This run uses the ASAP7 PDK with modified .lib files. The gates' delay, capacitance and power values were changed, so the results differ from those of the original ASAP7. The other PDK files (.lef, .gds, wire RC) are unchanged.

### src/rtl/i2c_slave_byte_ctrl.sv
// Byte-level I2C target: filtered START/STOP detect, 7-bit address match, RX/TX bytes with ACK/NACK.
// Define I2C_SLAVE_GEN_CALL_EN to also accept the general-call write address 8'h00.
module i2c_slave_byte_ctrl #(
  parameter int FILT = 3
) (
  input  logic       Clk,
  input  logic       Rst_n,
  input  logic       Scl_i,
  input  logic       Sda_i,
  output logic       Sda_oen,
  input  logic [6:0] My_addr,
  input  logic       Ack_en,
  output logic [7:0] Rx_data,
  output logic       Rx_valid,
  input  logic [7:0] Tx_data,
  output logic       Tx_load,
  output logic       Tx_nack,
  output logic       Busy,
  output logic       Rw,
  output logic       Stop_det
);

  typedef enum logic [2:0] {
    ST_IDLE, ST_ADDR, ST_ADDR_ACK, ST_RX, ST_RX_ACK, ST_TX, ST_TX_ACK, ST_WAIT
  } state_t;

  // Line index 0 = SCL, 1 = SDA
  logic [1:0] s1_q, s2_q, f_q, fp_q;
  logic [2:0] fcnt_q [2];

  always_ff @(posedge Clk or negedge Rst_n) begin
    if (!Rst_n) begin
      s1_q      <= 2'b11;
      s2_q      <= 2'b11;
      f_q       <= 2'b11;
      fp_q      <= 2'b11;
      fcnt_q[0] <= 3'd0;
      fcnt_q[1] <= 3'd0;
    end else begin
      s1_q <= {Sda_i, Scl_i};
      s2_q <= s1_q;
      fp_q <= f_q;
      for (int i = 0; i < 2; i++) begin
        if (s2_q[i] == f_q[i]) begin
          fcnt_q[i] <= 3'd0;
        end else if (fcnt_q[i] == 3'(FILT - 1)) begin
          f_q[i]    <= s2_q[i];
          fcnt_q[i] <= 3'd0;
        end else begin
          fcnt_q[i] <= fcnt_q[i] + 3'd1;
        end
      end
    end
  end

  logic scl_rise, scl_fall, start_det, stop_det;
  assign scl_rise  = f_q[0] & ~fp_q[0];
  assign scl_fall  = ~f_q[0] & fp_q[0];
  assign start_det = f_q[0] & fp_q[0] & fp_q[1] & ~f_q[1];
  assign stop_det  = f_q[0] & fp_q[0] & ~fp_q[1] & f_q[1];

  state_t     state_q, state_d;
  logic [2:0] bit_q, bit_d;
  logic [7:0] shift_q, shift_d;
  logic [7:0] rx_data_q, rx_data_d;
  logic       done_q, done_d, mack_q, mack_d;
  logic       sda_oen_q, sda_oen_d, rw_q, rw_d, busy_q, busy_d;
  logic       rx_valid_q, rx_valid_d, tx_load_q, tx_load_d;
  logic       tx_nack_q, tx_nack_d, stop_q, stop_d;
  logic [7:0] byte_in;
  logic       addr_hit;

  assign byte_in = {shift_q[6:0], f_q[1]};
`ifdef I2C_SLAVE_GEN_CALL_EN
  assign addr_hit = (byte_in[7:1] == My_addr) || (byte_in == 8'h00);
`else
  assign addr_hit = (byte_in[7:1] == My_addr);
`endif

  always_ff @(posedge Clk or negedge Rst_n) begin
    if (!Rst_n) begin
      state_q    <= ST_IDLE;
      bit_q      <= 3'd0;
      shift_q    <= 8'h00;
      rx_data_q  <= 8'h00;
      done_q     <= 1'b0;
      mack_q     <= 1'b0;
      sda_oen_q  <= 1'b1;
      rw_q       <= 1'b0;
      busy_q     <= 1'b0;
      rx_valid_q <= 1'b0;
      tx_load_q  <= 1'b0;
      tx_nack_q  <= 1'b0;
      stop_q     <= 1'b0;
    end else begin
      state_q    <= state_d;
      bit_q      <= bit_d;
      shift_q    <= shift_d;
      rx_data_q  <= rx_data_d;
      done_q     <= done_d;
      mack_q     <= mack_d;
      sda_oen_q  <= sda_oen_d;
      rw_q       <= rw_d;
      busy_q     <= busy_d;
      rx_valid_q <= rx_valid_d;
      tx_load_q  <= tx_load_d;
      tx_nack_q  <= tx_nack_d;
      stop_q     <= stop_d;
    end
  end

  // done_q marks "8th rise seen" (or ACK bit sampled) so the following fall acts on it
  always_comb begin
    state_d    = state_q;
    bit_d      = bit_q;
    shift_d    = shift_q;
    rx_data_d  = rx_data_q;
    done_d     = done_q;
    mack_d     = mack_q;
    sda_oen_d  = sda_oen_q;
    rw_d       = rw_q;
    busy_d     = busy_q;
    rx_valid_d = 1'b0;
    tx_load_d  = 1'b0;
    tx_nack_d  = 1'b0;
    stop_d     = 1'b0;
    if (start_det) begin
      state_d   = ST_ADDR;
      bit_d     = 3'd0;
      done_d    = 1'b0;
      sda_oen_d = 1'b1;
      busy_d    = 1'b1;
    end else if (stop_det) begin
      state_d   = ST_IDLE;
      bit_d     = 3'd0;
      done_d    = 1'b0;
      sda_oen_d = 1'b1;
      busy_d    = 1'b0;
      stop_d    = 1'b1;
    end else begin
      case (state_q)
        ST_ADDR: begin
          if (scl_rise) begin
            shift_d = byte_in;
            bit_d   = bit_q + 3'd1;
            if (bit_q == 3'd7) begin
              if (addr_hit) begin
                rw_d   = byte_in[0];
                done_d = 1'b1;
              end else begin
                state_d = ST_WAIT;
              end
            end
          end else if (scl_fall && done_q) begin
            sda_oen_d = 1'b0;
            done_d    = 1'b0;
            state_d   = ST_ADDR_ACK;
          end
        end
        ST_ADDR_ACK: begin
          if (scl_fall) begin
            sda_oen_d = 1'b1;
            state_d   = ST_RX;
            if (rw_q) begin
              shift_d   = Tx_data;
              tx_load_d = 1'b1;
              sda_oen_d = Tx_data[7];
              bit_d     = 3'd0;
              state_d   = ST_TX;
            end
          end
        end
        ST_RX: begin
          if (scl_rise) begin
            shift_d = byte_in;
            bit_d   = bit_q + 3'd1;
            if (bit_q == 3'd7) begin
              rx_data_d  = byte_in;
              rx_valid_d = 1'b1;
              done_d     = 1'b1;
            end
          end else if (scl_fall && done_q) begin
            sda_oen_d = ~Ack_en;
            done_d    = 1'b0;
            state_d   = ST_RX_ACK;
          end
        end
        ST_RX_ACK: begin
          if (scl_fall) begin
            sda_oen_d = 1'b1;
            state_d   = ST_RX;
          end
        end
        // Bit 7 is already on the line at load; seven falls shift out 6..0, the eighth releases
        ST_TX: begin
          if (scl_fall) begin
            if (bit_q == 3'd7) begin
              sda_oen_d = 1'b1;
              bit_d     = 3'd0;
              state_d   = ST_TX_ACK;
            end else begin
              sda_oen_d = shift_q[6];
              shift_d   = {shift_q[6:0], 1'b0};
              bit_d     = bit_q + 3'd1;
            end
          end
        end
        ST_TX_ACK: begin
          if (scl_rise) begin
            mack_d = ~f_q[1];
            done_d = 1'b1;
          end else if (scl_fall && done_q) begin
            done_d = 1'b0;
            if (mack_q) begin
              shift_d   = Tx_data;
              tx_load_d = 1'b1;
              sda_oen_d = Tx_data[7];
              bit_d     = 3'd0;
              state_d   = ST_TX;
            end else begin
              tx_nack_d = 1'b1;
              state_d   = ST_WAIT;
            end
          end
        end
        ST_WAIT: sda_oen_d = 1'b1;
        ST_IDLE: ;
        default: state_d = ST_IDLE;
      endcase
    end
  end

  assign Sda_oen  = sda_oen_q;
  assign Rx_data  = rx_data_q;
  assign Rx_valid = rx_valid_q;
  assign Tx_load  = tx_load_q;
  assign Tx_nack  = tx_nack_q;
  assign Busy     = busy_q;
  assign Rw       = rw_q;
  assign Stop_det = stop_q;

endmodule

### config.mk
export PLATFORM = asap7
export DESIGN_NAME = i2c_slave_byte_ctrl
export DESIGN_NICKNAME = d
export VERILOG_FILES = /design/src/rtl/i2c_slave_byte_ctrl.sv
export SDC_FILE = /design/constraint.sdc
export NUM_CORES = 1
export LEC_CHECK = 0
export BUFFER_PORTS_ARGS = -buffer_cell BUFx2_ASAP7_75t_R
export CORE_ASPECT_RATIO = 1.5
export CORE_MARGIN = 1
export CORE_UTILIZATION = 50
export CORNER = TC
export CTS_CLUSTER_DIAMETER = 5
export DETAILED_ROUTE_END_ITERATION = 8
export PLACE_DENSITY = 0.71
export SLEW_MARGIN = 20
export SYNTH_ARGS = -nofsm -noshare
export SYNTH_HDL_FRONTEND = slang
export SYNTH_SLANG_ARGS = --single-unit
export TC_NLDM_LIB_FILES = /design/modified/asap7sc7p5t_AO_RVT_TT_nldm_211120.lib /design/modified/asap7sc7p5t_INVBUF_RVT_TT_nldm_220122.lib /design/modified/asap7sc7p5t_OA_RVT_TT_nldm_211120.lib /design/modified/asap7sc7p5t_SIMPLE_RVT_TT_nldm_211120.lib /design/modified/asap7sc7p5t_SEQ_RVT_TT_nldm_220123.lib
### constraint.sdc
# times in ps, capacitances in fF
create_clock -name Clk -period 1250 [get_ports Clk]
set_input_delay 250 -clock Clk [delete_from_list [all_inputs] [get_ports Clk]]
set_output_delay 250 -clock Clk [all_outputs]
set_load 2 [all_outputs]
### asap7_excerpts/config.mk
# Excerpt of asap7/config.mk
# The design's config.mk overrides what is set with ?=.
export DONT_USE_CELLS          = *x1p*_ASAP7* *xp*_ASAP7*
export DONT_USE_CELLS          += SDF* ICG*
export IO_PLACER_H             ?= M4
export IO_PLACER_V             ?= M5
export PLACE_DENSITY ?= 0.60
export MIN_ROUTING_LAYER       ?= M2
export MIN_CLK_ROUTING_LAYER   ?= M4
export MAX_ROUTING_LAYER       ?= M7
### asap7_excerpts/tech.lef
# Excerpt of asap7/lef/asap7_tech_1x_201209.lef
LAYER M1
  TYPE ROUTING ;
  DIRECTION VERTICAL ;
  PITCH 0.036 ;
  WIDTH 0.018 ;
END M1
LAYER M2
  TYPE ROUTING ;
  DIRECTION HORIZONTAL ;
  WIDTH 0.018 ;
  PITCH 0.045 0.036 ;
END M2
LAYER M3
  TYPE ROUTING ;
  DIRECTION VERTICAL ;
  PITCH 0.036 ;
  WIDTH 0.018 ;
END M3
LAYER M4
  TYPE ROUTING ;
  DIRECTION HORIZONTAL ;
  PITCH 0.048 ;
  WIDTH 0.024 ;
END M4
LAYER M5
  TYPE ROUTING ;
  DIRECTION VERTICAL ;
  PITCH 0.048 ;
  WIDTH 0.024 ;
END M5
LAYER M6
  TYPE ROUTING ;
  DIRECTION HORIZONTAL ;
  PITCH 0.064 ;
  WIDTH 0.032 ;
END M6
LAYER M7
  TYPE ROUTING ;
  DIRECTION VERTICAL ;
  PITCH 0.064 ;
  WIDTH 0.032 ;
  TYPE ROUTING ;
  DIRECTION VERTICAL ;
END M7
# Excerpt of asap7/lef/asap7sc7p5t_28_R_1x_220121a.lef
SITE asap7sc7p5t
  CLASS CORE ;
  SIZE 0.054 BY 0.270 ;
END asap7sc7p5t
### asap7_excerpts/setRC.tcl
# Excerpt of asap7/setRC.tcl
# kohm/um and fF/um, for estimates until the routed wires are extracted.
set_layer_rc -layer M2 -resistance 4.62311E-02 -capacitance 1.84542E-01
set_layer_rc -layer M3 -resistance 3.63251E-02 -capacitance 1.53955E-01
set_layer_rc -layer M4 -resistance 2.03083E-02 -capacitance 1.89434E-01
set_layer_rc -layer M5 -resistance 1.93005E-02 -capacitance 1.71593E-01
set_layer_rc -layer M6 -resistance 1.18619E-02 -capacitance 1.76146E-01
set_layer_rc -layer M7 -resistance 1.25311E-02 -capacitance 1.47030E-01
set_wire_rc -signal -resistance 3.23151E-02 -capacitance 1.73323E-01
set_wire_rc -clock -resistance 5.13971E-02 -capacitance 1.44549E-01
### asap7_excerpts/modified/cells.lib
/* modified .lib: these are not the original PDK's values */
/* Excerpt of the modified library that the flow read. It holds, for a selection of cell families,
   the type with the most instances after synthesis of the first run. Some cells of the worst setup
   path after synthesis of the first run are included. Some of that path's arcs have their delay
   table, with only the index points near the path's slews and loads. Of an arc's conditions, only
   those that set its delay on the path are kept. The other tables are samples, cut to their first
   index points. Units and nominal conditions, the same in each file, are given once. Everything
   else is left out. */
/* /design/modified/asap7sc7p5t_AO_RVT_TT_nldm_211120.lib (modified) */
library (asap7sc7p5t_AO_RVT_TT_nldm_211120) {
  delay_model : table_lookup;
  capacitive_load_unit (1,ff);
  leakage_power_unit : "1pW";
  time_unit : "1ps";
  voltage_unit : "1V";
  input_threshold_pct_fall : 50;
  input_threshold_pct_rise : 50;
  nom_voltage : 0.7;
  output_threshold_pct_fall : 50;
  output_threshold_pct_rise : 50;
  slew_lower_threshold_pct_fall : 10;
  slew_lower_threshold_pct_rise : 10;
  slew_upper_threshold_pct_fall : 90;
  slew_upper_threshold_pct_rise : 90;
  lu_table_template (delay_template_7x7_x1) {
    variable_1 : input_net_transition;
    variable_2 : total_output_net_capacitance;
  }
  cell (AO21x1_ASAP7_75t_R) {
    area : 0.08748;
    leakage_power () {
      value : 92.2131;
    }
    pin (Y) {
      direction : output;
      function : "(A1 * A2) + (B)";
      timing () {
        related_pin : "A1";
        timing_sense : positive_unate;
        timing_type : combinational;
        cell_rise (delay_template_7x7_x1) {
          index_1 ("5, 10");
          index_2 ("0.72, 1.44");
          values ( \
            "27.5987, 33.0157", \
            "29.4326, 34.8469" \
          );
        }
      }
    }
    pin (A1) {
      direction : input;
      capacitance : 0.533784;
      rise_capacitance : 0.533784;
      fall_capacitance : 0.52558;
    }
    pin (A2) {
      direction : input;
      capacitance : 0.547219;
      rise_capacitance : 0.547219;
      fall_capacitance : 0.546826;
    }
    pin (B) {
      direction : input;
      capacitance : 0.547908;
      rise_capacitance : 0.54193;
      fall_capacitance : 0.547908;
    }
  }
}
/* /design/modified/asap7sc7p5t_INVBUF_RVT_TT_nldm_220122.lib (modified) */
library (asap7sc7p5t_INVBUF_RVT_TT_nldm_211120) {
  lu_table_template (delay_template_7x7_x1) {
    variable_1 : input_net_transition;
    variable_2 : total_output_net_capacitance;
  }
  cell (BUFx2_ASAP7_75t_R) {
    area : 0.0729;
    leakage_power () {
      value : 96.8625;
    }
    pin (Y) {
      direction : output;
      function : "A";
      timing () {
        related_pin : "A";
        timing_sense : positive_unate;
        timing_type : combinational;
        cell_rise (delay_template_7x7_x1) {
          index_1 ("5, 10, 20");
          index_2 ("1.44, 2.88, 5.76");
          values ( \
            "23.9947, 28.6926, 37.1581", \
            "26.5135, 31.1126, 39.7333", \
            "31.0908, 35.721, 44.1491" \
          );
        }
      }
    }
    pin (A) {
      direction : input;
      capacitance : 0.512908;
      rise_capacitance : 0.512908;
      fall_capacitance : 0.512861;
    }
  }
  cell (INVx1_ASAP7_75t_R) {
    area : 0.04374;
    leakage_power () {
      value : 42.4618;
    }
    pin (Y) {
      direction : output;
      function : "!A";
      timing () {
        related_pin : "A";
        timing_sense : negative_unate;
        timing_type : combinational;
        cell_rise (delay_template_7x7_x1) {
          index_1 ("5, 10");
          index_2 ("0.72, 1.44, 2.88");
          values ( \
            "10.2917, 14.6635, 23.2075", \
            "12.962, 17.3077, 25.7962" \
          );
        }
      }
    }
    pin (A) {
      direction : input;
      capacitance : 0.669522;
      rise_capacitance : 0.669522;
      fall_capacitance : 0.669219;
    }
  }
}
/* /design/modified/asap7sc7p5t_OA_RVT_TT_nldm_211120.lib (modified) */
library (asap7sc7p5t_OA_RVT_TT_nldm_211120) {
  lu_table_template (delay_template_7x7_x1) {
    variable_1 : input_net_transition;
    variable_2 : total_output_net_capacitance;
  }
  power_lut_template (power_template_7x7_x1) {
    variable_1 : input_transition_time;
    variable_2 : total_output_net_capacitance;
  }
  cell (OA21x2_ASAP7_75t_R) {
    area : 0.10206;
    leakage_power () {
      value : 133.367;
    }
    pin (Y) {
      direction : output;
      function : "(A1 * B) + (A2 * B)";
      internal_power () {
        related_pin : "B";
        when : "(!A1 * A2)";
        rise_power (power_template_7x7_x1) {
          index_1 ("5, 10");
          index_2 ("1.44, 2.88, 5.76");
          values ( \
            "0.156185, 0.163733, 0.17139", \
            "0.152855, 0.160175, 0.168029" \
          );
        }
      }
    }
    pin (A1) {
      direction : input;
      capacitance : 0.493669;
      rise_capacitance : 0.486959;
      fall_capacitance : 0.493669;
    }
    pin (A2) {
      direction : input;
      capacitance : 0.520553;
      rise_capacitance : 0.519692;
      fall_capacitance : 0.520553;
    }
    pin (B) {
      direction : input;
      capacitance : 0.509662;
      rise_capacitance : 0.509662;
      fall_capacitance : 0.502949;
    }
  }
  cell (OAI21x1_ASAP7_75t_R) {
    area : 0.11664;
    pin (Y) {
      direction : output;
      function : "(!A1 * !A2) + (!B)";
      timing () {
        related_pin : "B";
        timing_sense : negative_unate;
        timing_type : combinational;
        when : "(!A1 * A2)";
        cell_rise (delay_template_7x7_x1) {
          index_1 ("20, 40");
          index_2 ("0.72, 1.44");
          values ( \
            "9.15496, 11.1716", \
            "12.1783, 15.0513" \
          );
        }
      }
    }
    pin (A1) {
      direction : input;
      capacitance : 0.990036;
      rise_capacitance : 0.990036;
      fall_capacitance : 0.976375;
    }
    pin (A2) {
      direction : input;
      capacitance : 0.847722;
      rise_capacitance : 0.847722;
      fall_capacitance : 0.847656;
    }
    pin (B) {
      direction : input;
      capacitance : 1.11311;
      rise_capacitance : 1.11121;
      fall_capacitance : 1.11311;
    }
  }
}
/* /design/modified/asap7sc7p5t_SIMPLE_RVT_TT_nldm_211120.lib (modified) */
library (asap7sc7p5t_SIMPLE_RVT_TT_nldm_211120) {
  lu_table_template (delay_template_7x7_x1) {
    variable_1 : input_net_transition;
    variable_2 : total_output_net_capacitance;
  }
  power_lut_template (power_template_7x7_x1) {
    variable_1 : input_transition_time;
    variable_2 : total_output_net_capacitance;
  }
  cell (AND3x1_ASAP7_75t_R) {
    area : 0.08748;
    leakage_power () {
      value : 97.7372;
    }
    pin (Y) {
      direction : output;
      function : "(A * B * C)";
    }
    pin (A) {
      direction : input;
      capacitance : 0.53078;
      rise_capacitance : 0.530192;
      fall_capacitance : 0.53078;
    }
    pin (B) {
      direction : input;
      capacitance : 0.497714;
      rise_capacitance : 0.497714;
      fall_capacitance : 0.486991;
    }
    pin (C) {
      direction : input;
      capacitance : 0.497061;
      rise_capacitance : 0.497061;
      fall_capacitance : 0.485349;
    }
  }
  cell (AND4x1_ASAP7_75t_R) {
    area : 0.10206;
    pin (Y) {
      direction : output;
      function : "(A * B * C * D)";
      timing () {
        related_pin : "D";
        timing_sense : positive_unate;
        timing_type : combinational;
        cell_fall (delay_template_7x7_x1) {
          index_1 ("5, 10");
          index_2 ("0.72, 1.44");
          values ( \
            "17.723, 20.7836", \
            "19.6979, 22.765" \
          );
        }
      }
    }
    pin (A) {
      direction : input;
      capacitance : 0.535158;
      rise_capacitance : 0.534117;
      fall_capacitance : 0.535158;
    }
    pin (B) {
      direction : input;
      capacitance : 0.497269;
      rise_capacitance : 0.497269;
      fall_capacitance : 0.487052;
    }
    pin (C) {
      direction : input;
      capacitance : 0.494374;
      rise_capacitance : 0.494374;
      fall_capacitance : 0.482481;
    }
    pin (D) {
      direction : input;
      capacitance : 0.511001;
      rise_capacitance : 0.511001;
      fall_capacitance : 0.499322;
    }
  }
  cell (NAND2x1_ASAP7_75t_R) {
    area : 0.08748;
    leakage_power () {
      value : 59.3031;
    }
    pin (Y) {
      direction : output;
      function : "(!A) + (!B)";
      timing () {
        related_pin : "A";
        timing_sense : negative_unate;
        timing_type : combinational;
        cell_rise (delay_template_7x7_x1) {
          index_1 ("5, 10");
          index_2 ("0.72, 1.44");
          values ( \
            "13.8015, 17.7439", \
            "16.083, 20.1548" \
          );
        }
      }
      internal_power () {
        related_pin : "B";
        rise_power (power_template_7x7_x1) {
          index_1 ("5, 10");
          index_2 ("0.72, 1.44");
          values ( \
            "0.157055, 0.163302", \
            "0.150876, 0.155771" \
          );
        }
      }
    }
    pin (A) {
      direction : input;
      capacitance : 0.742637;
      rise_capacitance : 0.742637;
      fall_capacitance : 0.715478;
    }
    pin (B) {
      direction : input;
      capacitance : 0.742748;
      rise_capacitance : 0.741632;
      fall_capacitance : 0.742748;
    }
  }
  cell (NOR2x1_ASAP7_75t_R) {
    area : 0.08748;
    leakage_power () {
      value : 48.4171;
    }
    pin (Y) {
      direction : output;
      function : "(!A * !B)";
      timing () {
        related_pin : "A";
        timing_sense : negative_unate;
        timing_type : combinational;
        cell_rise (delay_template_7x7_x1) {
          index_1 ("5, 10");
          index_2 ("0.72, 1.44");
          values ( \
            "12.9146, 16.8187", \
            "15.0069, 18.9418" \
          );
        }
      }
    }
    pin (A) {
      direction : input;
      capacitance : 0.871183;
      rise_capacitance : 0.838456;
      fall_capacitance : 0.871183;
    }
    pin (B) {
      direction : input;
      capacitance : 0.884947;
      rise_capacitance : 0.884947;
      fall_capacitance : 0.882798;
    }
  }
  cell (OR3x1_ASAP7_75t_R) {
    area : 0.08748;
    leakage_power () {
      value : 106.689;
    }
    pin (Y) {
      direction : output;
      function : "(A) + (B) + (C)";
    }
    pin (A) {
      direction : input;
      capacitance : 0.532358;
      rise_capacitance : 0.532358;
      fall_capacitance : 0.530471;
    }
    pin (B) {
      direction : input;
      capacitance : 0.497756;
      rise_capacitance : 0.487569;
      fall_capacitance : 0.497756;
    }
    pin (C) {
      direction : input;
      capacitance : 0.498013;
      rise_capacitance : 0.486876;
      fall_capacitance : 0.498013;
    }
  }
  cell (OR4x1_ASAP7_75t_R) {
    area : 0.10206;
    pin (Y) {
      direction : output;
      function : "(A) + (B) + (C) + (D)";
      timing () {
        related_pin : "C";
        timing_sense : positive_unate;
        timing_type : combinational;
        cell_fall (delay_template_7x7_x1) {
          index_1 ("20, 40");
          index_2 ("0.72, 1.44");
          values ( \
            "65.9839, 72.889", \
            "72.5044, 79.3874" \
          );
        }
      }
    }
    pin (A) {
      direction : input;
      capacitance : 0.536558;
      rise_capacitance : 0.536558;
      fall_capacitance : 0.533248;
    }
    pin (B) {
      direction : input;
      capacitance : 0.496669;
      rise_capacitance : 0.486967;
      fall_capacitance : 0.496669;
    }
    pin (C) {
      direction : input;
      capacitance : 0.492999;
      rise_capacitance : 0.483326;
      fall_capacitance : 0.492999;
    }
    pin (D) {
      direction : input;
      capacitance : 0.510509;
      rise_capacitance : 0.499313;
      fall_capacitance : 0.510509;
    }
  }
  cell (TIEHIx1_ASAP7_75t_R) {
    area : 0.04374;
    leakage_power () {
      value : 0.605015;
    }
    pin (H) {
      direction : output;
      function : "1";
    }
  }
  cell (XOR2x2_ASAP7_75t_R) {
    area : 0.16038;
    leakage_power () {
      value : 215.365;
    }
    pin (Y) {
      direction : output;
      function : "(A * !B) + (!A * B)";
      timing () {
        related_pin : "B";
        timing_sense : negative_unate;
        timing_type : combinational;
        when : "A";
        cell_fall (delay_template_7x7_x1) {
          index_1 ("5, 10");
          index_2 ("1.44, 2.88");
          values ( \
            "23.6663, 26.3373", \
            "24.6966, 27.3614" \
          );
        }
      }
    }
    pin (A) {
      direction : input;
      capacitance : 0.709044;
      rise_capacitance : 0.646143;
      fall_capacitance : 0.709044;
    }
    pin (B) {
      direction : input;
      capacitance : 0.748464;
      rise_capacitance : 0.748464;
      fall_capacitance : 0.742539;
    }
  }
}
/* /design/modified/asap7sc7p5t_SEQ_RVT_TT_nldm_220123.lib (modified) */
library (asap7sc7p5t_SEQ_RVT_TT_nldm_220123) {
  lu_table_template (delay_template_7x7) {
    variable_1 : input_net_transition;
    variable_2 : total_output_net_capacitance;
  }
  power_lut_template (passive_power_template_7x1) {
    variable_1 : input_transition_time;
  }
  cell (DFFASRHQNx1_ASAP7_75t_R) {
    area : 0.37908;
    leakage_power () {
      value : 251.043;
    }
    pin (QN) {
      direction : output;
      function : "IQN";
      timing () {
        related_pin : "CLK";
        timing_sense : non_unate;
        timing_type : rising_edge;
        cell_rise (delay_template_7x7) {
          index_1 ("5, 10");
          index_2 ("0.72, 1.44, 2.88");
          values ( \
            "60.0046, 66.0729, 76.0519", \
            "62.0225, 68.0889, 78.0746" \
          );
        }
      }
    }
    pin (CLK) {
      direction : input;
      capacitance : 0.388835;
      rise_capacitance : 0.388835;
      fall_capacitance : 0.387321;
      internal_power () {
        when : "(!D * !RESETN * !SETN * !QN)";
        rise_power (passive_power_template_7x1) {
          index_1 ("5, 10, 20");
          values ( \
            "0.336438, 0.332776, 0.326627" \
          );
        }
      }
    }
    pin (D) {
      direction : input;
      capacitance : 0.47181;
      rise_capacitance : 0.47181;
      fall_capacitance : 0.469354;
    }
    pin (RESETN) {
      direction : input;
      capacitance : 0.621424;
      rise_capacitance : 0.621424;
      fall_capacitance : 0.619352;
    }
    pin (SETN) {
      direction : input;
      capacitance : 0.906738;
      rise_capacitance : 0.904882;
      fall_capacitance : 0.906738;
    }
    ff (IQN,IQNN) {
      clear : "!SETN";
      clocked_on : "CLK";
      next_state : "!D";
      preset : "!RESETN";
    }
  }
}
The following results are with the modified .lib, not the original.
======== Word-level counts from Yosys, hierarchy flattened ========
Index checks and enable logic that the tools add are counted.
word-level totals
  flip-flop bits (word level) ............. 44
  latch bits .............................. 0
  RAM bits ................................ 0
  ROM bits ................................ 0
  output and inout bits ................... 15
  memories kept ........................... 0
cells by class
  add/sub/neg operators ................... 3
  multiply operators ...................... 0
  div/mod/pow operators ................... 0
  magnitude comparators ................... 0
  equality and inequality tests ........... 39
  shifts and indexed selects .............. 0
  muxes and demuxes ....................... 89
  bitwise gates (word level) .............. 16
  reductions and logical operators ........ 18
operators by type and width
  cell                   number
  $mux W3                29
  $mux W7                8
  $ne A4 B4 Y1 const B   12
  $mux W1                45
  $pmux W7 S4            1
  $ne A5 B5 Y1 const B   5
  $reduce_and A11 Y1     2
  $pmux W3 S6            1
  $eq A3 B3 Y1 const B   5
  $ne A2 B2 Y1 const B   7
  $eq A3 B2 Y1 const B   4
  $pmux W3 S4            1
  $reduce_and A12 Y1     1
  $add A3 B1 Y3 const B  3
  $not A1 Y1             9
  $reduce_bool A9 Y1     1
  $reduce_and A4 Y1      2
  $reduce_and A8 Y1      1
  $reduce_bool A8 Y1     1
  $and A1 B1 Y1          7
  $eq A7 B7 Y1           1
  $pmux W1 S7            1
  $reduce_and A6 Y1      1
  $reduce_bool A6 Y1     1
  14 further kinds       16

======== Logic depth before layout (Yosys ltp) ========
Gate-level depths: netlist of the first run.
  word-level depth ........................ 8
  depth in mapped cells ................... 9

======== Worst setup path before layout of the first run ========
Ideal clock, no wire load.
  kind .................................... input -> register
  from .................................... input port My_addr[0]
  to ...................................... register state_q[2]
  arrival ................................. 460.3 ps
  data required time ...................... 1219.1 ps
  setup slack ............................. 758.8 ps
  cell stages on the path ................. 6
  cells stage by stage .................... XOR2x2 > AND4x1 > AND3x1 > OR3x1 > OR4x1 > OAI21x1
between the ends
  word-level cells in the longest chain between the ends .. 3
ends and longest elaborated chain
  element                       RTL line  RTL
  start, declared               11        input logic [6:0] My_addr,
  $eq A7 B7 Y1                  77        assign addr_hit = (byte_in[7:1] == My_addr);
  $ne A5 B5 Y1 (no line)        --
  $reduce_and A12 Y1 (no line)  --
  end signal, assigned          96        state_q <= state_d;
  end, declared                 62        state_t state_q, state_d;
No other way between the ends.
A chain may end at the register's enable or synchronous reset.

======== Final worst setup path of the first run ========
  from .................................... register state_q[2]
  to ...................................... register shift_q[5]
between the ends
  word-level cells in the longest chain between the ends .. 4
ends and longest elaborated chain
  element                                                       RTL line  RTL
  $eq A3 B2 Y1 or $eq A3 B1 Y1 (tied branches)                  141       case (state_q)
  $reduce_or A2 Y1 (no line)                                    --
  $ne A2 B1 Y1 (no line) or $reduce_bool A4 Y1 (tied branches)  --
  $reduce_and A11 Y1 (no line)                                  --
  end signal, assigned                                          98        shift_q <= shift_d;
  end, declared                                                 64        logic [7:0] shift_q, shift_d;
Parallel ways exist; a longest one is shown, timed or not.

======== Cells and area after synthesis of the first run, for the excerpt's cell types ========
instances and area
  cell type         number  total area (sq um)
  DFFASRHQNx1       44      16.680
  INVx1             34      1.487
  OA21x2            33      3.368
  NAND2x1           32      2.799
  AND3x1            18      1.575
  OR3x1             11      0.962
  XOR2x2            10      1.604
  AO21x1            10      0.875
  BUFx2             10      0.729
  NOR2x1            7       0.612
  AND4x1            5       0.510
  OAI21x1           4       0.467
  OR4x1             3       0.306
  TIEHIx1           1       0.044
  other types (25)  53      6.590
  all cells         275     38.608

======== Worst setup path after synthesis of the first run, arc by arc ========
Ideal clock, no wire load.
start of the path
  kind .................................... input -> register
  input arrival ........................... 250.0 ps
arc by arc
  cell type  pins    edge in and out  input transition (ps)  load (fF)  cell delay (ps)  arrival at the output (ps)
  XOR2x2     B -> Y  rise -> fall     0.0                    0.50       20.9             270.9
  AND4x1     D -> Y  fall -> fall     8.4                    1.23       21.2             292.1
  AND3x1     C -> Y  fall -> fall     13.1                   0.97       21.2             313.3
  OR3x1      B -> Y  fall -> fall     11.1                   2.39       61.4             374.7
  OR4x1      C -> Y  fall -> fall     38.8                   1.11       75.9             450.6
  OAI21x1    B -> Y  fall -> rise     29.4                   0.47       9.7              460.3
end of the path
  arrival ................................. 460.3 ps
  data required time ...................... 1219.1 ps
  setup slack ............................. 758.8 ps

The following results are with the modified .lib, not the original.
==> results of run 1 <==
[per-layer routing]
metal	wire, um	up-vias	share of wire	GRT usage
M4	48	25	0.071	0.0222
M5	20	0	0.030	0.0254
M1	-	1017	-	-
M6	0	0	0	0
M7	0	-	0	0
M2	234	1497	0.35	0.142
M3	371	127	0.55	0.163
[kinds of logic after synthesis]
kind of cell | count (synthesis) | synth area share
compound gates | 69 | 0.197
xor+xnor | 12 | 0.0498
buf+inv | 52 | 0.0857
flops | 44 | 0.432
other cells | 1 | 0.00113
simple gates | 97 | 0.235
[Yosys cell counts, drive strengths merged, types with 2 or more instances]
cell / count
AND2: 12
OA21: 33
AO32: 4
OA211: 4
OR3: 11
XNOR2: 2
AND5: 2
OAI21: 4
AND3: 18
NOR2: 8
INV: 36
AOI21: 8
OR4: 4
BUF: 16
DFFASRHQN: 44
XOR2: 10
NAND2: 32
AO21: 10
AND4: 7
[worst reg2reg max path, stage by stage, from the launching register on]
cell	delay (ps)
DFFASRHQNx1	149
INVx1	76
AND3x1	43
AO21x1	37
OR5x2	137
NAND2x1	39
OA21x2	24
[worst paths after layout]
kind | start | to | slack, ps
min | s1_q[0] | s2_q[0] | 59
min in group asynchronous | Rst_n | Tx_nack | 212
max | state_q[2] | shift_q[5] | 728
max in group asynchronous | Rst_n | s1_q[1] | 946
max reg2reg | state_q[2] | shift_q[5] | 728
min reg2reg | s1_q[0] | s2_q[0] | 59
[final cells by class]
cell class | count | area, um2
flip-flops and latches | 44 | 16.7
tie cells | 44 | 1.92
clock inverters | 1 | 0.0583
inverters | 36 | 1.74
multi-input cells | 178 | 18.6
well taps | 78 | 2.27
clock buffers | 7 | 0.977
fillers | 435 | 30.3
repair buffers | 35 | 2.57
[registers in the layout, summed over array words and instances, names as in the netlist, 2 cells and up]
signal   count
fp_q         2
Rx_data      8
state_q      3
fcnt_q       6
shift_q      7
s2_q         2
f_q          2
bit_q        3
s1_q         2
[power by group through the flow]
stage,clock (mW),combinational (mW),sequential (mW)
after floorplan,0,0.132,0.0806
after CTS,0.0274,0.125,0.0920
final,0.0270,0.125,0.0919
after global placement,0,0.123,0.0937
after detailed placement,0,0.124,0.0938
after global routing,0.0284,0.131,0.0935
[through the flow]
step,setup WS (ps),power [mW],cells,hold slack [ps],utilization
6_report,728,0.244,423,59.2,0.597
5_1_grt,706,0.253,423,62.6,0.597
4_1_cts,732,0.244,423,59.7,0.597
3_5_place_dp,722,0.218,415,61.1,0.583
3_3_place_gp,723,0.217,415,58.9,0.583
2_1_floorplan,759,0.212,318,58.7,-
[placed cells by master, fill, tap and decap left out, types with 5 or more instances in the layout]
cell type / count
OA21x2: 33
BUFx2: 39
AND3x1: 18
OR3x1: 11
AO21x1: 10
XOR2x2: 10
NOR2x1: 7
AND4x1: 5
INVx1: 34
DFFASRHQNx1: 44
AND2x2: 11
AOI21x1: 8
TIEHIx1: 44
NAND2x1: 32
==> impl_metrics.yaml, run 1 <==
cts:
  cts_setup_buffers: 0
  cts_tree: "done"
  cts_sinks: 44
  clock_latency_ps: 80
  htree_levels: 2
  clk_pin_slew_ps: 54
  cts_made_buffers: 5
  cts_max_path_buffers: 2
  post_cts_resized: 0
  root_buffer: "BUFx2"
  ctsHoldBuffers: 0
setup_path:
  crit_family: "simple AND/OR/NAND/NOR gates"
  path_cells: "INVx1, AND3x1, AO21x1, OR5x2, NAND2x1, OA21x2"
  critical-path-slowest-cell: "DFFASRHQNx1"
  cpPeakStageDelay_ps: 149
  startpoint_type: "register"
  critical_path_class: "reg -> reg"
  critPathBufInv: 1
  rr_worst_depth: 6
  worstPathMaxFanout: 19
  critPathArrivalTime_ps: 584
  endpoint_kind: "register"
  crit_required_ps: 1312
  cp.depth: 6
grt:
  grt_pass1_wl_um: 1120
  grt_overflow: 0
  grt_max_degree: 45
  grt_pass1_vias: 2511
  grt.total_usage: 0.0727
logic_synthesis:
  synth_top_area_share: 0.432
  synth_ff_type: "DFFASRHQNx1"
  synth-seq-cells: 44
  async_flop_share: 1.00
  syn-cell-area_um2: 38.6
  yosys_warnings: 1
  yosysUniqueCellTypes: 39
  syn-instance-count: 275
  ys_top_cells_by_area: "DFFASRHQNx1 43%, OA21x2 8.7%, NAND2x1 7.3%"
  synth-seq-area-share: 0.432
  synth_top_area_cell: "DFFASRHQNx1"
  synth.avg_cell_area_um2: 0.140
pwr:
  p_sw_frac: 0.386
  power_density_nw_per_um2: 5450
  p_int_mw: 0.150
  pwr-share-comb: 0.513
  leakagePower_nw: 24.4
  clkPwrFrac: 0.111
  peakVddDrop_mv: 1.39
  sequentialPowerShare: 0.377
  p_switching_mw: 0.0941
die:
  start_util: 0.514
  ios: 35
  die-area_um2: 117
  coreArea_um2: 75.1
  die_w_um: 9.17
  die_h_um: 12.8
  std_cell_rows: 39
finish:
  drive_gt1_frac: 0.328
  layout.nets: 364
  final_area_um2: 44.8
  area.growth.synth_to_final_pct: 16.0
  num_antenna_cells: 0
timing:
  fmax_mhz: 1910
  final_hold_viol_count: 0
  fin_crit_sh: 0.418
  finClkSkew_ps: 8.71
  setup_tns_ps: 0
  min_period_ps: 522
  max-slew-margin-rel: 0.455
  slew_violations: 0
  setup_viol: 0
  tightestPinTransition_ps: 174
  rsz0062_at_grt: "false"
flow_run:
  maxCapViolCount: 0
place:
  hpwl_um: 502
  port_buffers: 34
  gp_congestion: 0.554
  dpl_cell_area_um2: 43.8
route:
  dr.first_iter.drc_count: 54
  drc: 0
  wl_per_cell_um: 1.59
  routed_wl_um: 674
  ant_nets: 0
  vias_per_cell: 6.30
  vias: 2666
  dr.pass1.iters: 2
min_path:
  hold_depth: 1
  hold_path_class: "reg -> reg"
status:
  status: "complete, no violations"
Power figures use the tool's default switching activity.
==> run 2, diff against run 1 <==
clock period = 510 ps   (was 1250 ps; I/O delays follow)
The following results are with the modified .lib, not the original.
==> impl_metrics.yaml, run 2 (synthesized netlist as in run 1, its figures left out) <==
status:
  status: "complete, no violations"
timing:
  rsz0062_at_grt: "false"
  setup_viol: 0
  final_hold_viol_count: 0
  slew_violations: 0
  min_period_ps: 467
  setup_tns_ps: 0
  finClkSkew_ps: 7.49
  fin_crit_sh: 0.915
  finalWorstSetupSlack_ps: 43.5
  tightestPinTransition_ps: 172
  max-slew-margin-rel: 0.461
  fmax_mhz: 2140
setup_path:
  worstPathMaxFanout: 14
  critical-path-slowest-cell: "OR5x2"
  startpoint_type: "register"
  critical_path_class: "reg -> reg"
  endpoint_kind: "register"
  crit_required_ps: 571
  path_cells: "NOR2x2, AND2x4, AO21x1, OR5x2, NAND2x1, OA21x2"
  critPathBufInv: 0
  crit_family: "simple AND/OR/NAND/NOR gates"
  critPathArrivalTime_ps: 528
  cpPeakStageDelay_ps: 136
die:
  std_cell_rows: 39
  die-area_um2: 117
  die_h_um: 12.8
  die_w_um: 9.17
  ios: 35
  coreArea_um2: 75.1
  start_util: 0.514
grt:
  grt_pass1_vias: 2528
  grt_pass1_wl_um: 1140
  grt_max_degree: 30
  grt.total_usage: 0.0745
  grt_overflow: 0
  busiest_layer: "M3"
  use_m2: 0.149
  use_m4: 0.0222
  m3_usage: 0.165
pwr:
  leakagePower_nw: 24.6
  power_density_nw_per_um2: 13300
  peakVddDrop_mv: 3.40
  p_total_mw: 0.599
cts:
  clk_pin_slew_ps: 51
  cts_setup_buffers: 0
  cts_sinks: 44
  cts_max_path_buffers: 2
  cts_tree: "done"
  cts_made_buffers: 5
  post_cts_resized: 0
  clock_latency_ps: 78
  ctsHoldBuffers: 0
  root_buffer: "BUFx2"
  htree_levels: 2
route:
  ant_nets: 0
  routed_wl_um: 682
  vias_per_cell: 6.19
  dr.first_iter.drc_count: 42
  wl_per_cell_um: 1.59
  vias: 2650
  dr.pass1.iters: 2
  drc: 0
flow_run:
  maxCapViolCount: 0
finish:
  layout.nets: 369
  drive_gt1_frac: 0.337
  final-seq-area_um2: 16.7
  multi_input_area_um2: 18.6
  final_cell_mix: "44 x DFFASRHQNx1, 44 x TIEHIx1, 39 x BUFx2"
  fillers: 449
  area.growth.synth_to_final_pct: 16.9
  largest_reg_flops: 8
  final_area_um2: 45.1
  num_antenna_cells: 0
place:
  port_buffers: 34
  hpwl_um: 522
  dpl_cell_area_um2: 44.2
  gp_congestion: 0.560
  pre_cts_ws_ps: 56.6
min_path:
  hold_path_class: "in -> reg"
==> run 2: cell types whose count changed in the layout (fill, tap and decap cells not counted), sizes merged <==
cell | before | now
BUF | 42 | 48
INV | 37 | 36
==> run 2: power breakdown <==
group	switching [mW]	total [mW]	internal [mW]
combinational	0.162	0.331	0.168
sequential	0.0398	0.207	0.168
clock	0.0293	0.0611	0.0319
==> run 2: routing by layer <==
metal  share of wire  wire length (um)  up-vias
M3              0.54               370      144
M5             0.031                21        0
M6                 0                 0        0
M4             0.087                59       25
M2              0.34               231     1454
M1                 -                 -     1027
M7                 0                 0        -
==> run 2: final cells by class <==
cell class,instances,share of cell area
Sequential cell,44,0.370
Inverter,36,0.0384
Timing Repair Buffer,40,0.0665
Tap cell,78,0.0504
Multi-Input combinational cell,178,0.411
Tie cell,44,0.0426
Clock buffer,8,0.0210
==> run 2: metrics by stage <==
| step | cells | util | hold slack, ps |
|---|---|---|---|
| after floorplan | 318 | - | 58.7 |
| after global placement | 420 | 0.589 | 59.0 |
| after detailed placement | 420 | 0.589 | 60.1 |
| after CTS | 428 | 0.601 | 16.4 |
| after global routing | 428 | 0.601 | 12.0 |
| final | 428 | 0.601 | 18.9 |
==> run 2: path summary, 6_finish.rpt <==
path                              endpoint  depth (start not counted)  slack (ps)    start
worst max-delay path            shift_q[3]                          6          43   f_q[0]
max in group asynchronous           done_q                          2         340    Rst_n
worst min register to register     s2_q[0]                          1          58  s1_q[0]
worst max register to register  shift_q[3]                          6          43   f_q[0]
min in group asynchronous         bit_q[2]                          1          44    Rst_n
worst min-delay path               s1_q[0]                          1          19    Scl_i
==> run 3, diff against run 2 <==
--- a/config.mk
+++ b/config.mk
@@ -6,4 +6,5 @@
 export NUM_CORES = 1
 export LEC_CHECK = 0
+export ABC_CLOCK_PERIOD_IN_PS = 510
 export BUFFER_PORTS_ARGS = -buffer_cell BUFx2_ASAP7_75t_R
 export CORE_ASPECT_RATIO = 1.5
==> constraint.sdc (replaced) <==
# times in ps, capacitances in fF
create_clock -name Clk -period 510 [get_ports Clk]
set_input_delay 76.5 -clock Clk [delete_from_list [all_inputs] [get_ports Clk]]
set_output_delay 76.5 -clock Clk [all_outputs]
set_load 2 [all_outputs]
The following results are with the modified .lib, not the original.
==> impl_metrics.yaml, run 3 (synthesized netlist as in run 1, its figures left out) <==
setup_path:
  rrSetupSlack_ps: 43
  critical_path_class: "reg -> reg"
  critPathArrivalTime_ps: 528
  crit_end: "shift_q[3]"
  crit_required_ps: 571
  r2r_end: "shift_q[3]"
  critical-path-slowest-cell: "OR5x2"
  path_cells: "NOR2x2, AND2x4, AO21x1, OR5x2, NAND2x1, OA21x2"
  cpPeakStageDelay_ps: 136
  worstPathMaxFanout: 14
  cp-startpoint: "f_q[0]"
  worstReg2RegStart: "f_q[0]"
  endpoint_kind: "register"
  startpoint_type: "register"
  rr_worst_depth: 6
finish:
  layout.nets: 371
  final_area_um2: 45.3
  area.growth.synth_to_final_pct: 17.3
  fillers: 448
  layout.cells.non_filler: 430
  drive_gt1_frac: 0.341
  final_cell_mix: "44 x DFFASRHQNx1, 44 x TIEHIx1, 41 x BUFx2"
  num_antenna_cells: 0
  largest_reg_flops: 8
grt:
  use_m2: 0.149
  m3_usage: 0.165
  busiest_layer: "M3"
  grt_pass1_vias: 2528
  grt.total_usage: 0.0745
  grt_overflow: 0
  use_m4: 0.0222
  grt_pass1_wl_um: 1140
  grt_max_degree: 30
route:
  dr.first_iter.drc_count: 33
  vias: 2680
  routed_wl_um: 683
  ant_nets: 0
  drc: 0
  vias_per_cell: 6.23
  dr.pass1.iters: 3
  wl_per_cell_um: 1.59
timing:
  rsz0062_at_grt: "false"
  final_hold_viol_count: 0
  holdWs_ps: 18.5
  setup_viol: 0
  fmax_mhz: 2140
  slew_violations: 0
  max-slew-margin-rel: 0.462
  setup_tns_ps: 0
  min_period_ps: 467
  fin_crit_sh: 0.916
  tightestPinTransition_ps: 172
  finClkSkew_ps: 7.39
pwr:
  leakagePower_nw: 24.7
  power_density_nw_per_um2: 13200
  peakVddDrop_mv: 3.40
place:
  gp_congestion: 0.560
  dpl.cell_count: 420
  dpl_cell_area_um2: 44.2
  port_buffers: 34
  hpwl_um: 522
cts:
  htree_levels: 2
  ctsHoldBuffers: 2
  cts_tree: "done"
  clock_latency_ps: 78
  root_buffer: "BUFx2"
  cts_made_buffers: 5
  cts_setup_buffers: 0
  cts_sinks: 44
  cts_max_path_buffers: 2
  post_cts_resized: 0
  clk_pin_slew_ps: 51
die:
  coreArea_um2: 75.1
  die-area_um2: 117
  start_util: 0.514
  die_h_um: 12.8
  ios: 35
  std_cell_rows: 39
  die_w_um: 9.17
flow_run:
  maxCapViolCount: 0
min_path:
  hold_path_class: "in -> reg"
  hold_depth: 2
status:
  status: "complete, no violations"
[run 3: changes by cell type in the layout (fill, tap and decap cells not counted), sizes merged]
cell	delta
BUF	+2
[run 3: metal layers]
layer | share of wire | routed length, um
M3 | 0.54 | 371
M6 | 0 | 0
M4 | 0.088 | 60
M2 | 0.34 | 230
M5 | 0.031 | 21
M7 | 0 | 0
[run 3: worst min path at each step]
| stage | startpoint | endpoint |
|---|---|---|
| 4_1_cts | Scl_i | s1_q[0] |
| 3_5_place_dp | s1_q[0] | s2_q[0] |
| 2_1_floorplan | Rst_n | Sda_oen |
| 5_1_grt | Scl_i | s1_q[0] |
| 6_report | Scl_i | s1_q[0] |
| 3_3_place_gp | s1_q[0] | s2_q[0] |
[run 3: cell type report]
| type | instances | area, um2 | share of cell area |
|---|---|---|---|
| clock buffer | 8 | 0.948 | 0.0209 |
| timing repair buffer | 42 | 3.15 | 0.0695 |
| tap | 78 | 2.27 | 0.0502 |
| inverter | 36 | 1.74 | 0.0383 |
| sequential | 44 | 16.7 | 0.368 |
| tie | 44 | 1.92 | 0.0425 |
| multi-input combinational | 178 | 18.6 | 0.410 |
[run 3: worst max-delay path: cells and delay by family (launching register included)]
kind	cells	cell delay [ps]
AO/OA/AOI/OAI	2	62
flip-flops	1	128
AND/OR/NAND/NOR	4	256
[run 3: where the power goes]
part / leakage (nW) / internal [mW] / switching [mW]
clock network: 0.848 / 0.0318 / 0.0291
registers: 6.32 / 0.168 / 0.0399
logic: 17.6 / 0.169 / 0.163
[run 3: through the flow]
stage           util  setup WS (ps)  power [mW]
2_1_floorplan      -           91.9       0.520
3_3_place_gp   0.589           62.5       0.538
3_5_place_dp   0.589           56.6       0.541
4_1_cts        0.603           42.5       0.600
5_1_grt        0.603           26.5       0.622
6_report       0.603           43.0       0.600
